File: config.mk
export PLATFORM = asap7
export DESIGN_NAME = piece_bag_generator
export DESIGN_NICKNAME = d
export VERILOG_FILES = /design/src/rtl/tetris_rng_pkg.sv /design/src/rtl/lfsr_galois.sv /design/src/rtl/piece_bag_generator.sv
export SDC_FILE = /design/constraint.sdc
export NUM_CORES = 1
export LEC_CHECK = 0
export ABC_AREA = 1
export BUFFER_PORTS_ARGS = -buffer_cell BUFx4_ASAP7_75t_R
export CORE_AREA = 1.2 1.2 13.5 13.7
export CORNER = BC
export CTS_BUF_LIST = BUFx4_ASAP7_75t_R
export CTS_CLUSTER_SIZE = 10
export DETAILED_ROUTE_END_ITERATION = 7
export DIE_AREA = 0 0 14.7 14.9
export PLACE_DENSITY = 0.84
export SYNTH_ARGS = -nofsm -noshare
export SYNTH_HDL_FRONTEND = slang
export SYNTH_SLANG_ARGS = --single-unit
File: constraint.sdc
# times in ps, capacitances in fF
create_clock -name clk_i -period 599 [get_ports clk_i]
set_input_delay 119.8 -clock clk_i [delete_from_list [all_inputs] [get_ports clk_i]]
set_output_delay 119.8 -clock clk_i [all_outputs]
set_load 1 [all_outputs]
File: src/rtl/tetris_rng_pkg.sv
// Shared constants and helpers for the Tetris piece randomiser.
// Contents:
//   default_taps  - Galois tap mask used by every LFSR unless overridden
//   default_seed  - reset seed of LFSR i: i*i + 2*i + 4
//   piece_width   - bits needed to hold a piece index 0..n-1
//   piece_t       - piece index type for the standard 7-piece set
package tetris_rng_pkg;

    localparam logic [31:0] default_taps = 32'h8020_0003;

    function automatic logic [31:0] default_seed(input int unsigned i);
        return 32'(i * i + 2 * i + 4);
    endfunction

    function automatic int unsigned piece_width(input int unsigned n);
        return (n > 2) ? $clog2(n) : 1;
    endfunction

    localparam int unsigned std_piece_num = 7;
    localparam int unsigned std_piece_w   = piece_width(std_piece_num);

    typedef logic [std_piece_w-1:0] piece_t;

endpackage

File: src/rtl/lfsr_galois.sv
// Single Galois LFSR, shifting right one step per clock.
// Ports:
//   clk_i    - clock
//   reset_i  - synchronous active-high reset, loads seed_p
//   reseed_i - loads seed_i ^ seed_p (seed_p if that would be zero)
//   seed_i   - external seed
//   state_o  - current register state
module lfsr_galois #(
    parameter int unsigned        width_p = 32,
    parameter logic [width_p-1:0] taps_p  = width_p'(32'h8020_0003),
    parameter logic [width_p-1:0] seed_p  = width_p'(4)
) (
    input  logic               clk_i,
    input  logic               reset_i,
    input  logic               reseed_i,
    input  logic [width_p-1:0] seed_i,
    output logic [width_p-1:0] state_o
);

    logic [width_p-1:0] mixed;

    assign mixed = seed_i ^ seed_p;

    always_ff @(posedge clk_i) begin
        if (reset_i) begin
            state_o <= seed_p;
        end else if (reseed_i) begin
            // an all-zero state would lock the register forever
            state_o <= (mixed == '0) ? seed_p : mixed;
        end else if (state_o[0]) begin
            state_o <= (state_o >> 1) ^ taps_p;
        end else begin
            state_o <= state_o >> 1;
        end
    end

endmodule

File: src/rtl/piece_bag_generator.sv
// Tetris piece source: XOR-combined LFSR bank feeding a bag randomiser
// (rejection sampling without replacement) and a registered preview FIFO.
// Ports:
//   clk_i           - clock
//   reset_i         - synchronous active-high reset
//   reseed_i        - pulse: reload LFSRs from seed_i, flush bag and FIFO
//   seed_i          - seed applied with reseed_i
//   piece_o         - FIFO head piece index (0 when empty)
//   valid_o         - piece_o holds a piece
//   ready_i         - consumer takes piece_o when valid_o && ready_i
//   preview_o       - entry k = k-th piece after the head, slice 0 in LSBs
//   preview_valid_o - bit k set when preview entry k is occupied
module piece_bag_generator
    import tetris_rng_pkg::*;
#(
    parameter int unsigned                        width_p     = 32,
    parameter int unsigned                        lfsr_num_p  = 4,
    parameter logic [lfsr_num_p-1:0][width_p-1:0] taps_p      = {lfsr_num_p{default_taps}},
    parameter int unsigned                        piece_num_p = 7,
    parameter int unsigned                        preview_p   = 3,
    localparam int unsigned                       piece_w     = piece_width(piece_num_p)
) (
    input  logic                           clk_i,
    input  logic                           reset_i,
    input  logic                           reseed_i,
    input  logic [width_p-1:0]             seed_i,
    output logic [piece_w-1:0]             piece_o,
    output logic                           valid_o,
    input  logic                           ready_i,
    output logic [preview_p*piece_w-1:0]   preview_o,
    output logic [preview_p-1:0]           preview_valid_o
);

    localparam int unsigned depth   = preview_p + 1;
    localparam int unsigned count_w = $clog2(depth + 1);

    typedef logic [piece_w-1:0] idx_t;

    logic [lfsr_num_p-1:0][width_p-1:0] lfsr_state;
    logic [width_p-1:0]                 rand_word;
    logic [width_p-1:0]                 unused_rand_word;

    logic [piece_num_p-1:0] mask, mask_next;
    idx_t                   entries [depth];
    idx_t                   entries_next [depth];
    logic [count_w-1:0]     count, count_next, wr_idx;

    idx_t cand;
    logic cand_ok, accept, pop, full;

    for (genvar i = 0; i < lfsr_num_p; i++) begin : g_lfsr
        localparam logic [width_p-1:0] seed_c = width_p'(default_seed(i));

        lfsr_galois #(
            .width_p (width_p),
            .taps_p  (taps_p[i]),
            .seed_p  (seed_c)
        ) u_lfsr (
            .clk_i    (clk_i),
            .reset_i  (reset_i),
            .reseed_i (reseed_i),
            .seed_i   (seed_i),
            .state_o  (lfsr_state[i])
        );
    end

    always_comb begin
        rand_word = '0;
        for (int unsigned i = 0; i < lfsr_num_p; i++) begin
            rand_word = rand_word ^ lfsr_state[i];
        end
    end

    // only the low piece_w bits feed the draw
    assign unused_rand_word = rand_word;
    assign cand             = rand_word[piece_w-1:0];

    assign full = (count == count_w'(depth));
    assign pop  = (count != '0) && ready_i;

    always_comb begin
        cand_ok = 1'b0;
        if (32'(cand) < piece_num_p) begin
            cand_ok = mask[cand];
        end
        accept = cand_ok && !full;

        mask_next = mask;
        if (accept) begin
            mask_next[cand] = 1'b0;
            if (mask_next == '0) begin
                mask_next = '1;
            end
        end

        // shift-register FIFO: entry 0 is the head, vacated slots read as 0
        entries_next = entries;
        if (pop) begin
            for (int unsigned k = 0; k < depth - 1; k++) begin
                entries_next[k] = entries[k+1];
            end
            entries_next[depth-1] = '0;
        end

        wr_idx = pop ? count - 1'b1 : count;
        for (int unsigned k = 0; k < depth; k++) begin
            if (accept && (wr_idx == count_w'(k))) begin
                entries_next[k] = cand;
            end
        end

        count_next = count + count_w'(accept) - count_w'(pop);
    end

    always_ff @(posedge clk_i) begin
        if (reset_i || reseed_i) begin
            mask  <= '1;
            count <= '0;
            for (int unsigned k = 0; k < depth; k++) begin
                entries[k] <= '0;
            end
        end else begin
            mask    <= mask_next;
            count   <= count_next;
            entries <= entries_next;
        end
    end

    assign valid_o = (count != '0);
    assign piece_o = entries[0];

    for (genvar k = 0; k < preview_p; k++) begin : g_preview
        assign preview_o[k*piece_w +: piece_w] = entries[k+1];
        assign preview_valid_o[k]              = (count > count_w'(k + 1));
    end

endmodule

==> reports/qor_table.md, run 1 <==
| Parameter | Value | Unit |
|:---|:---|:---|
| Port buffer count | 51 | - |
| Chip width | 14.70 | um |
| H-Tree Depth | 4 | - |
| Placement Rows | 45 | - |
| Area growth from synthesis to final layout | 8.839 | % |
| Endpoints failing hold | 0 | - |
| Number of instances on the worst hold path | 1 | - |
| Static Leakage | 0.06128 | uW |
| Final design utilization | 66.06 | % |
| Part of the cycle the worst path needs | 54.76 | % |
| Cts repair resizes | 0 | - |
| Worst reg-to-reg setup slack | 271 | ps |
| Capture instance of the worst register-to-register path | count[2] | - |
| 1st-pass router iterations | 4 | - |
| Gate family responsible for the most delay along the worst path | simple AND/OR/NAND/NOR gates | - |
| Diodes inserted | 0 | - |
| TritonCTS clock tree | done | - |
| Average cell area after synthesis | 0.1310 | um^2 |
| Min-Delay Path Class | reg2reg | - |
| Proportion of synthesized chip area in sequential cells | 48.39 | % |
| Skew-Pair Late Insertion Delay | 55 | ps |
| Number of top-level design ports | 52 | - |
| Overall Global Routing Usage | 8.069 | % |
| Critical setup path kind | reg2reg | - |
| Via count of the first global-routing pass | 5346 | - |
| Fraction of layout instances using a drive strength above 1 | 20.11 | % |
| Overall die height | 14.90 | um |
| Post-cts hold buffer count | 0 | - |
| Drt drc | 0 | - |
| Power density relative to cell area | 10030 | mW/mm^2 |
| Clock transition at path regs | 17 | ps |
| Data arrival time at the worst-slack endpoint | 374 | ps |
| M4 Routed Length | 92 | um |
| Setup Skew | 4.000 | ps |
| Tightest Pin Transition | 174.3 | ps |
| Post-route ant nets | 0 | - |
| M3 layer wire length in the routed design | 710 | um |
| CP endpoint kind | register | - |
| Status | complete, no violations | - |
| Setup crit start kind | register | - |
| Area post-placement | 95.62 | um^2 |
| Wire length of the first global-routing pass | 2.339 | mm |
| Routed vias | 5338 | - |
| Clock Root Buffer | BUFx4 | - |
| Largest net degree at the start of global routing | 97 | - |
| Worst VDD drop | 3.041 | mV |
| CP max FO | 8 | - |
| Worst hold endpoint | g_lfsr[1].u_lfsr.state_o[2] | - |
| Gate count of the mapped netlist | 690 | - |
| Final period demand of the worst path | 328.0 | ps |
| Number of storage elements in the synthesis netlist | 150 | - |
| Starting utilization of the core area | 60.69 | % |
| Worst slew margin relative to its limit | 45.55 | % |
| Aggregate routed wire length | 1.376 | mm |
| Critical path's largest stage delay | 63 | ps |
| Area of the core | 148.9 | um^2 |
| Number of failing setup endpoints in the final timing report | 0 | - |
| Post-synthesis net count | 727 | - |
| Avg WL per Cell | 1.656 | um |
| Worst reg2reg startpoint | g_lfsr[0].u_lfsr.state_o[0] | - |
| Layout net count | 767 | - |
| Wire length on M2 | 524 | um |
| Total buffers and inverters traversed by the critical path | 0 | - |
| Hold wc startpoint | g_lfsr[1].u_lfsr.state_o[3] | - |
| Ordered cell list for the critical path | XOR2x2, NAND2x2, NAND2x2, NAND2x2, AOI21x1, NOR2x2, NAND2x1, NAND2x2, XOR2x1, NOR2x1, FAx1, NAND2x1, AND2x2, OA21x2 | - |
| Critical path data required time | 645 | ps |
| Postcts setup bufs | 0 | - |
| Total of max-cap violations | 0 | - |
| Layout Cell Area excl Fill | 98.39 | um^2 |
| Number of buffers on the longest clock path | 2 | - |
| Synth cell types | 32 | - |
| Top cell by count, worst path | NAND2x2 | - |
| Placer's final routability congestion estimate | 0.5349 | - |
| Aggregate global routing overflow | 0 | - |
| Cts bufs inserted | 17 | - |
| Total half-perimeter wirelength after legalization and detailed placement | 1.005 | mm |
| Drt initial violations | 142 | - |
| Clk sinks | 150 | - |
| Cell area after synthesis | 90.40 | um^2 |
| Total Die Area | 219.0 | um^2 |
| Worst-path cell with the longest stage delay | DFFHQNx1 | - |
| # fillers | 738 | - |
| Post-Route Setup TNS | 0 | ps |
| R2R cell count | 14 | - |
| Setup repair after global routing missed its margin | false | - |
| Final Slew Violations | 0 | - |
| Highest Clock Rate | 3.049 | GHz |
| Highest routed metal layer | M5 | - |
| Warnings from Yosys | 1 | - |
| Average via count per standard cell | 6.424 | - |
==> cell families after synthesis <==
logic type | count (synthesis) | share of synthesized area, %
AND/OR/NAND/NOR | 153 | 16.82
buffers and inverters | 178 | 10.31
XOR/XNOR | 21 | 3.758
adder cells (fa/ha/maj) | 1 | 0.2258
AO/OA/AOI/OAI | 187 | 20.50
flip-flops | 150 | 48.39
==> sequential cells by signal (all words and copies together) (netlist names) <==
register               count
count                      3
preview_o                  9
g_lfsr.u_lfsr.state_o    128
piece_o                    3
mask                       7
==> power breakdown <==
group	internal, uW	total [uW]	leakage [uW]	switching, uW
sequential	420	438	0.0239	18.8
combinational	130	329	0.0354	199
clock	87.0	219	0.00201	132
total	636	987	0.0613	350
==> per-layer routing <==
| layer | up-vias | global-route usage [%] |
|---|---|---|
| M5 | 0 | 2.930 |
| M6 | 0 | 0 |
| M3 | 211 | 16.70 |
| M4 | 43 | 2.470 |
| M1 | 2249 | - |
| M7 | - | 0 |
| M2 | 2835 | 17.10 |
==> layout by cell type (no fill, tap or decap) <==
cell type,n
DFFHQNx1,150
INVx1,146
AO21x1,115
BUFx4,71
NAND2x1,46
AND3x1,34
AOI21x1,25
NOR2x1,18
OAI21x1,18
OA21x2,14
NAND2x2,12
XOR2x2,11
OR2x2,9
AOI22x1,9
XNOR2x2,8
NAND3x1,8
AND2x2,7
OR4x1,5
AO32x1,5
NOR2x2,4
INVx2,4
OR3x1,3
INVx3,3
NOR3x1,2
AND4x1,2
AND5x1,2
INVx4,2
XNOR2x1,1
XOR2x1,1
INVx6,1
AND2x4,1
AO22x1,1
FAx1,1
INVx5,1
BUFx6f,1
==> area by class of cell <==
| type | count | area [um^2] | area share, % |
|---|---|---|---|
| clock inverter | 10 | 0.7290 | 0.7410 |
| sequential | 150 | 43.74 | 44.46 |
| clock buffer | 20 | 2.041 | 2.075 |
| inverter | 147 | 6.503 | 6.609 |
| multi-input combinational | 362 | 37.40 | 38.01 |
| timing repair buffer | 52 | 5.351 | 5.439 |
| tap | 90 | 2.624 | 2.667 |
==> cell usage after synthesis <==
cell type  count  area (um^2)
XNOR2x1        1       0.1750
AOI21x1       25        2.916
FAx1           1       0.2041
AND2x4         1       0.1458
AO22x1         1       0.1312
INVx1        146        6.386
BUFx2         25        1.823
BUFx6f         5       0.7290
OR3x1          3       0.2624
NOR2x1        19        1.662
DFFHQNx1     150        43.74
NAND2x2       12        1.750
NOR3x1         2       0.3208
OAI21x1       18        2.100
OA21x2        14        1.429
NAND3x1        8        1.283
AOI22x1        9        1.312
AND5x1         2       0.2333
INVx6          1       0.1166
BUFx12f        1       0.2624
AO32x1         5       0.5832
AND4x1         2       0.2041
XOR2x1         1       0.1750
XNOR2x2        8        1.283
NAND2x1       46        4.024
AND2x2         7       0.6124
NOR2x2         3       0.4374
AND3x1        34        2.974
OR2x2          9       0.7873
OR4x1          5       0.5103
XOR2x2        11        1.764
AO21x1       115        10.06
==> worst max-delay path by stage <==
| stage | depth (start not counted) | endpoint | from | slack, ps |
|---|---|---|---|---|
| 2_1_floorplan | 9 | count[2] | ready_i | 288 |
| 3_3_place_gp | 9 | count[2] | ready_i | 237 |
| 3_5_place_dp | 9 | count[2] | ready_i | 235 |
| 4_1_cts | 14 | count[2] | g_lfsr[0].u_lfsr.state_o[0] | 271 |
| 5_1_grt | 14 | count[2] | g_lfsr[0].u_lfsr.state_o[0] | 259 |
| 6_report | 14 | count[2] | g_lfsr[0].u_lfsr.state_o[0] | 271 |
==> metrics by stage <==
step	total power, uW	cells	hold slack (ps)	setup slack, ps
2_1_floorplan	753.8	690	32.57	288.5
5_1_grt	1016	831	32.94	258.7
3_3_place_gp	776.3	801	32.90	237.4
4_1_cts	989.6	831	31.62	270.8
3_5_place_dp	780.7	801	33.12	235.4
6_report	986.6	831	31.94	271.0
Note: power is estimated with default switching activity, not from simulation.
==> run 2, diff against run 1 <==
--- a/config.mk
+++ b/config.mk
@@ -5,15 +5,15 @@
 export SDC_FILE = /design/constraint.sdc
 export NUM_CORES = 1
 export LEC_CHECK = 0
-export ABC_AREA = 1
+export ABC_AREA = 0
 export BUFFER_PORTS_ARGS = -buffer_cell BUFx4_ASAP7_75t_R
-export CORE_AREA = 1.2 1.2 13.5 13.7
+export CORE_AREA = 1.2 1.2 14.4 14.6
 export CORNER = BC
 export CTS_BUF_LIST = BUFx4_ASAP7_75t_R
 export CTS_CLUSTER_SIZE = 10
 export DETAILED_ROUTE_END_ITERATION = 7
-export DIE_AREA = 0 0 14.7 14.9
-export PLACE_DENSITY = 0.84
+export DIE_AREA = 0 0 15.6 15.8
+export PLACE_DENSITY = 0.81
 export SYNTH_ARGS = -nofsm -noshare
 export SYNTH_HDL_FRONTEND = slang
 export SYNTH_SLANG_ARGS = --single-unit
==> constraint.sdc (replaced) <==
# times in ps, capacitances in fF
create_clock -name clk_i -period 300 [get_ports clk_i]
set_input_delay 60 -clock clk_i [delete_from_list [all_inputs] [get_ports clk_i]]
set_output_delay 60 -clock clk_i [all_outputs]
set_load 1 [all_outputs]
==> run 2 against run 1 <==
The flow now finishes with violations (slew limit). Die area increased by 13%. Area after synthesis increased by 6.0%. Routed wire length increased by 12%. Clock-buffer cell count decreased by 1. Non-clock buffer count increased by 22. Global-route usage decreased by 0.21 points. Clock power increased by 98%. First-iteration DRC count decreased by 25%. Sequential share of layout area decreased by 3.1 points. Maximum frequency increased by 10%. Highest routed layer unchanged.
==> reports/qor_table.md, run 2 <==
| Parameter | Value | Unit |
|:---|:---|:---|
| Status | finished, violations left | - |
| Violations in the final reports | slew limit | - |
| Register ranked first by flip-flop count | g_lfsr.u_lfsr.state_o | - |
| Aggregate routed wire length | 1.541 | mm |
| Top_reg_cell synth | DFFHQNx1 | - |
| Via count of the first global-routing pass | 5635 | - |
| Worst-path cell with the longest stage delay | DFFHQNx1 | - |
| M4 Routed Length | 102 | um |
| Area of the core | 173.6 | um^2 |
| Share of synthesized flip-flops with an asynchronous set or reset | 0 | % |
| Worst hold endpoint | g_lfsr[0].u_lfsr.state_o[2] | - |
| Ordered cell list for the critical path | XOR2x2, XNOR2x2, OA31x2, OA31x2, OR4x2, AOI22x1, NOR2x1, FAx1, XNOR2x2, XNOR2x2, AND2x2 | - |
| Worst slew margin relative to its limit | -5.235 | % |
| Net switching component of the power | 577.5 | uW |
| Layout net count | 763 | - |
| Total Die Area | 246.5 | um^2 |
| Setup repair after global routing missed its margin | true | - |
| Total buffers and inverters traversed by the critical path | 0 | - |
| Drt drc | 0 | - |
| Final Slew Violations | 24 | - |
| 1st-pass router iterations | 2 | - |
| CP endpoint kind | register | - |
| Postcts setup bufs | 0 | - |
| Starting utilization of the core area | 55.21 | % |
| Cell taking the most area after synthesis | DFFHQNx1 | - |
| Hold slack final | 30.04 | ps |
| Avg WL per Cell | 1.848 | um |
| Leading post-synthesis cells by cell area | DFFHQNx1 46%, OA21x2 14%, NOR2x1 11% | - |
| Number of failing setup endpoints in the final timing report | 0 | - |
| Overall Global Routing Usage | 7.854 | % |
| Area growth from synthesis to final layout | 10.42 | % |
| Clk sinks | 150 | - |
| Aggregate global routing overflow | 0 | - |
| Routed vias | 5779 | - |
| R2R cell count | 11 | - |
| Total of max-cap violations | 0 | - |
| H-Tree Depth | 4 | - |
| Drt initial violations | 107 | - |
| Capture instance of the worst register-to-register path | count[2] | - |
| Average cell area after synthesis | 0.1426 | um^2 |
| Top cell type's share of synthesized area | 45.63 | % |
| Chip width | 15.60 | um |
| Endpoints failing hold | 0 | - |
| Setup Skew | 3.577 | ps |
| Fraction of layout instances using a drive strength above 1 | 40.49 | % |
| Worst VDD drop | 4.386 | mV |
| Highest Clock Rate | 3.367 | GHz |
| Skew-Pair Late Insertion Delay | 55 | ps |
| Part of the cycle the worst path needs | 98.99 | % |
| Placement Rows | 49 | - |
| Power density relative to cell area | 17470 | mW/mm^2 |
| Critical path data required time | 347 | ps |
| Post-synthesis net count | 709 | - |
| Max reg flops | 128 | - |
| Largest net degree at the start of global routing | 112 | - |
| Tightest Pin Transition | 336.8 | ps |
| M3 layer wire length in the routed design | 781 | um |
| Cts repair resizes | 0 | - |
| Number of top-level design ports | 52 | - |
| Switching share of total power | 31.23 | % |
| TritonCTS clock tree | done | - |
| Worst reg2reg startpoint | g_lfsr[2].u_lfsr.state_o[1] | - |
| Area post-placement | 103.0 | um^2 |
| Wire length on M2 | 615 | um |
| Hold wc startpoint | seed_i[3] | - |
| Layout Cell Area excl Fill | 105.8 | um^2 |
| Data arrival time at the worst-slack endpoint | 344 | ps |
| Number of instances on the worst hold path | 3 | - |
| Min-Delay Path Class | in2reg | - |
| Diodes inserted | 0 | - |
| Clock Root Buffer | BUFx4 | - |
| Static Leakage | 0.06535 | uW |
| Warnings from Yosys | 1 | - |
| Wire length of the first global-routing pass | 2.556 | mm |
| Average via count per standard cell | 6.929 | - |
| Overall die height | 15.80 | um |
| Number of buffers on the longest clock path | 2 | - |
| Placer's final routability congestion estimate | 0.5627 | - |
| Setup crit start kind | register | - |
| Final period demand of the worst path | 297.0 | ps |
| Gate family responsible for the most delay along the worst path | XOR/XNOR gates | - |
| Proportion of synthesized chip area in sequential cells | 45.63 | % |
| Internal cell power | 1272 | uW |
| Cts bufs inserted | 17 | - |
| Post-route ant nets | 0 | - |
| Cell with the most instances after synthesis | DFFHQNx1 | - |
| Gate count of the mapped netlist | 672 | - |
| Proportion of power drawn by the clock network | 23.4 | % |
| Critical setup path kind | reg2reg | - |
| Fraction of power consumed by combinational cells | 30.4 | % |
| Critical path's largest stage delay | 42 | ps |
| Cell area after synthesis | 95.85 | um^2 |
| Clock transition at path regs | 17 | ps |
| Number of storage elements in the synthesis netlist | 150 | - |
| Synth cell types | 36 | - |
| Port buffer count | 51 | - |
| CP max FO | 7 | - |
| Worst reg-to-reg setup slack | 3 | ps |
| Top cell by count, worst path | XNOR2x2 | - |
| Most used cells in the layout excluding fill and tap cells | 148 x DFFHQNx1, 129 x OA21x2, 121 x NOR2x1, 70 x BUFx4, 52 x NAND2x1 | - |
| Total half-perimeter wirelength after legalization and detailed placement | 1.099 | mm |
| Leading post-synthesis cells by instance count | 150 x DFFHQNx1, 129 x OA21x2, 121 x NOR2x1 | - |
| Post-cts hold buffer count | 0 | - |
| Most frequent standard cell in the layout excluding fill and tap cells | DFFHQNx1 | - |
| Sequential power share | 46.2 | % |
run 2: changes by cell type after synthesis, moves of 9 or more:
| cell | previous run | this run |
|---|---|---|
| NAND2x2 | 12 | 3 |
| OA21x2 | 14 | 129 |
| INVx1 | 146 | 26 |
| AND3x1 | 34 | 22 |
| AO21x1 | 115 | 19 |
| AOI21x1 | 25 | 6 |
| NOR2x1 | 19 | 121 |
| BUFx2 | 25 | 37 |
| OAI21x1 | 18 | 1 |
run 2: layout make-up:
class | instances | area [um^2]
clock buffers | 19 | 1.939
clock inverters | 10 | 0.7582
fillers | 834 | 67.77
inverters | 26 | 1.137
multi-input cells | 457 | 47.98
flip-flops and latches | 150 | 43.77
well taps | 98 | 2.858
repair buffers | 74 | 7.392
run 2: power by group through the flow:
stage / registers [uW] / clock network [uW] / logic [uW]
2_1_floorplan: 874 / 0 / 456
3_3_place_gp: 880 / 0 / 550
3_5_place_dp: 880 / 0 / 555
4_1_cts: 854 / 437 / 558
5_1_grt: 856 / 457 / 583
6_report: 854 / 433 / 562
run 2: worst min-delay path, delay by kind of cell:
kind | cells | cell delay [ps]
buffers and inverters | 1 | 16
AND/OR/NAND/NOR | 1 | 12
AO/OA/AOI/OAI | 1 | 8
run 2: how the worst max path moves through the flow:
stage	from	endpoint	depth (start not counted)
detailed placement	g_lfsr[0].u_lfsr.state_o[1]	count[2]	11
global placement	g_lfsr[0].u_lfsr.state_o[1]	count[2]	11
CTS	g_lfsr[0].u_lfsr.state_o[1]	count[2]	11
floorplan	g_lfsr[0].u_lfsr.state_o[0]	count[2]	12
global route	g_lfsr[2].u_lfsr.state_o[1]	count[2]	11
finish	g_lfsr[2].u_lfsr.state_o[1]	count[2]	11
run 2: kinds of logic after synthesis:
family | after synthesis | synth area share [%]
compound gates | 181 | 21.01
xor+xnor | 27 | 4.563
fa+ha+maj | 1 | 0.2130
buf+inv | 65 | 4.305
flops | 150 | 45.63
simple gates | 248 | 24.28
run 2: metal layers:
layer  vias to the layer above  track usage [%]  part of all wire, %
M1                        2349                -                    -
M2                        3164            17.06                   40
M3                         227            16.50                   51
M4                          39            2.155                  6.6
M5                           0            2.474                  2.7
M6                           0                0                    0
M7                           -                0                    0
run 2: through the flow:
| stage | setup slack (ps) | utilization, % | total power, uW | cells | setup TNS, ps |
|---|---|---|---|---|---|
| 3_3_place_gp | 3.976 | 59.31 | 1430 | 803 | 0 |
| 2_1_floorplan | -7.947 | - | 1330 | 672 | -7.947 |
| 3_5_place_dp | -1.347 | 59.31 | 1436 | 803 | -1.347 |
| 6_report | 3.033 | 60.96 | 1849 | 834 | 0 |
| 4_1_cts | 0.4551 | 60.86 | 1849 | 832 | 0 |
| 5_1_grt | -3.510 | 60.96 | 1896 | 834 | -3.510 |
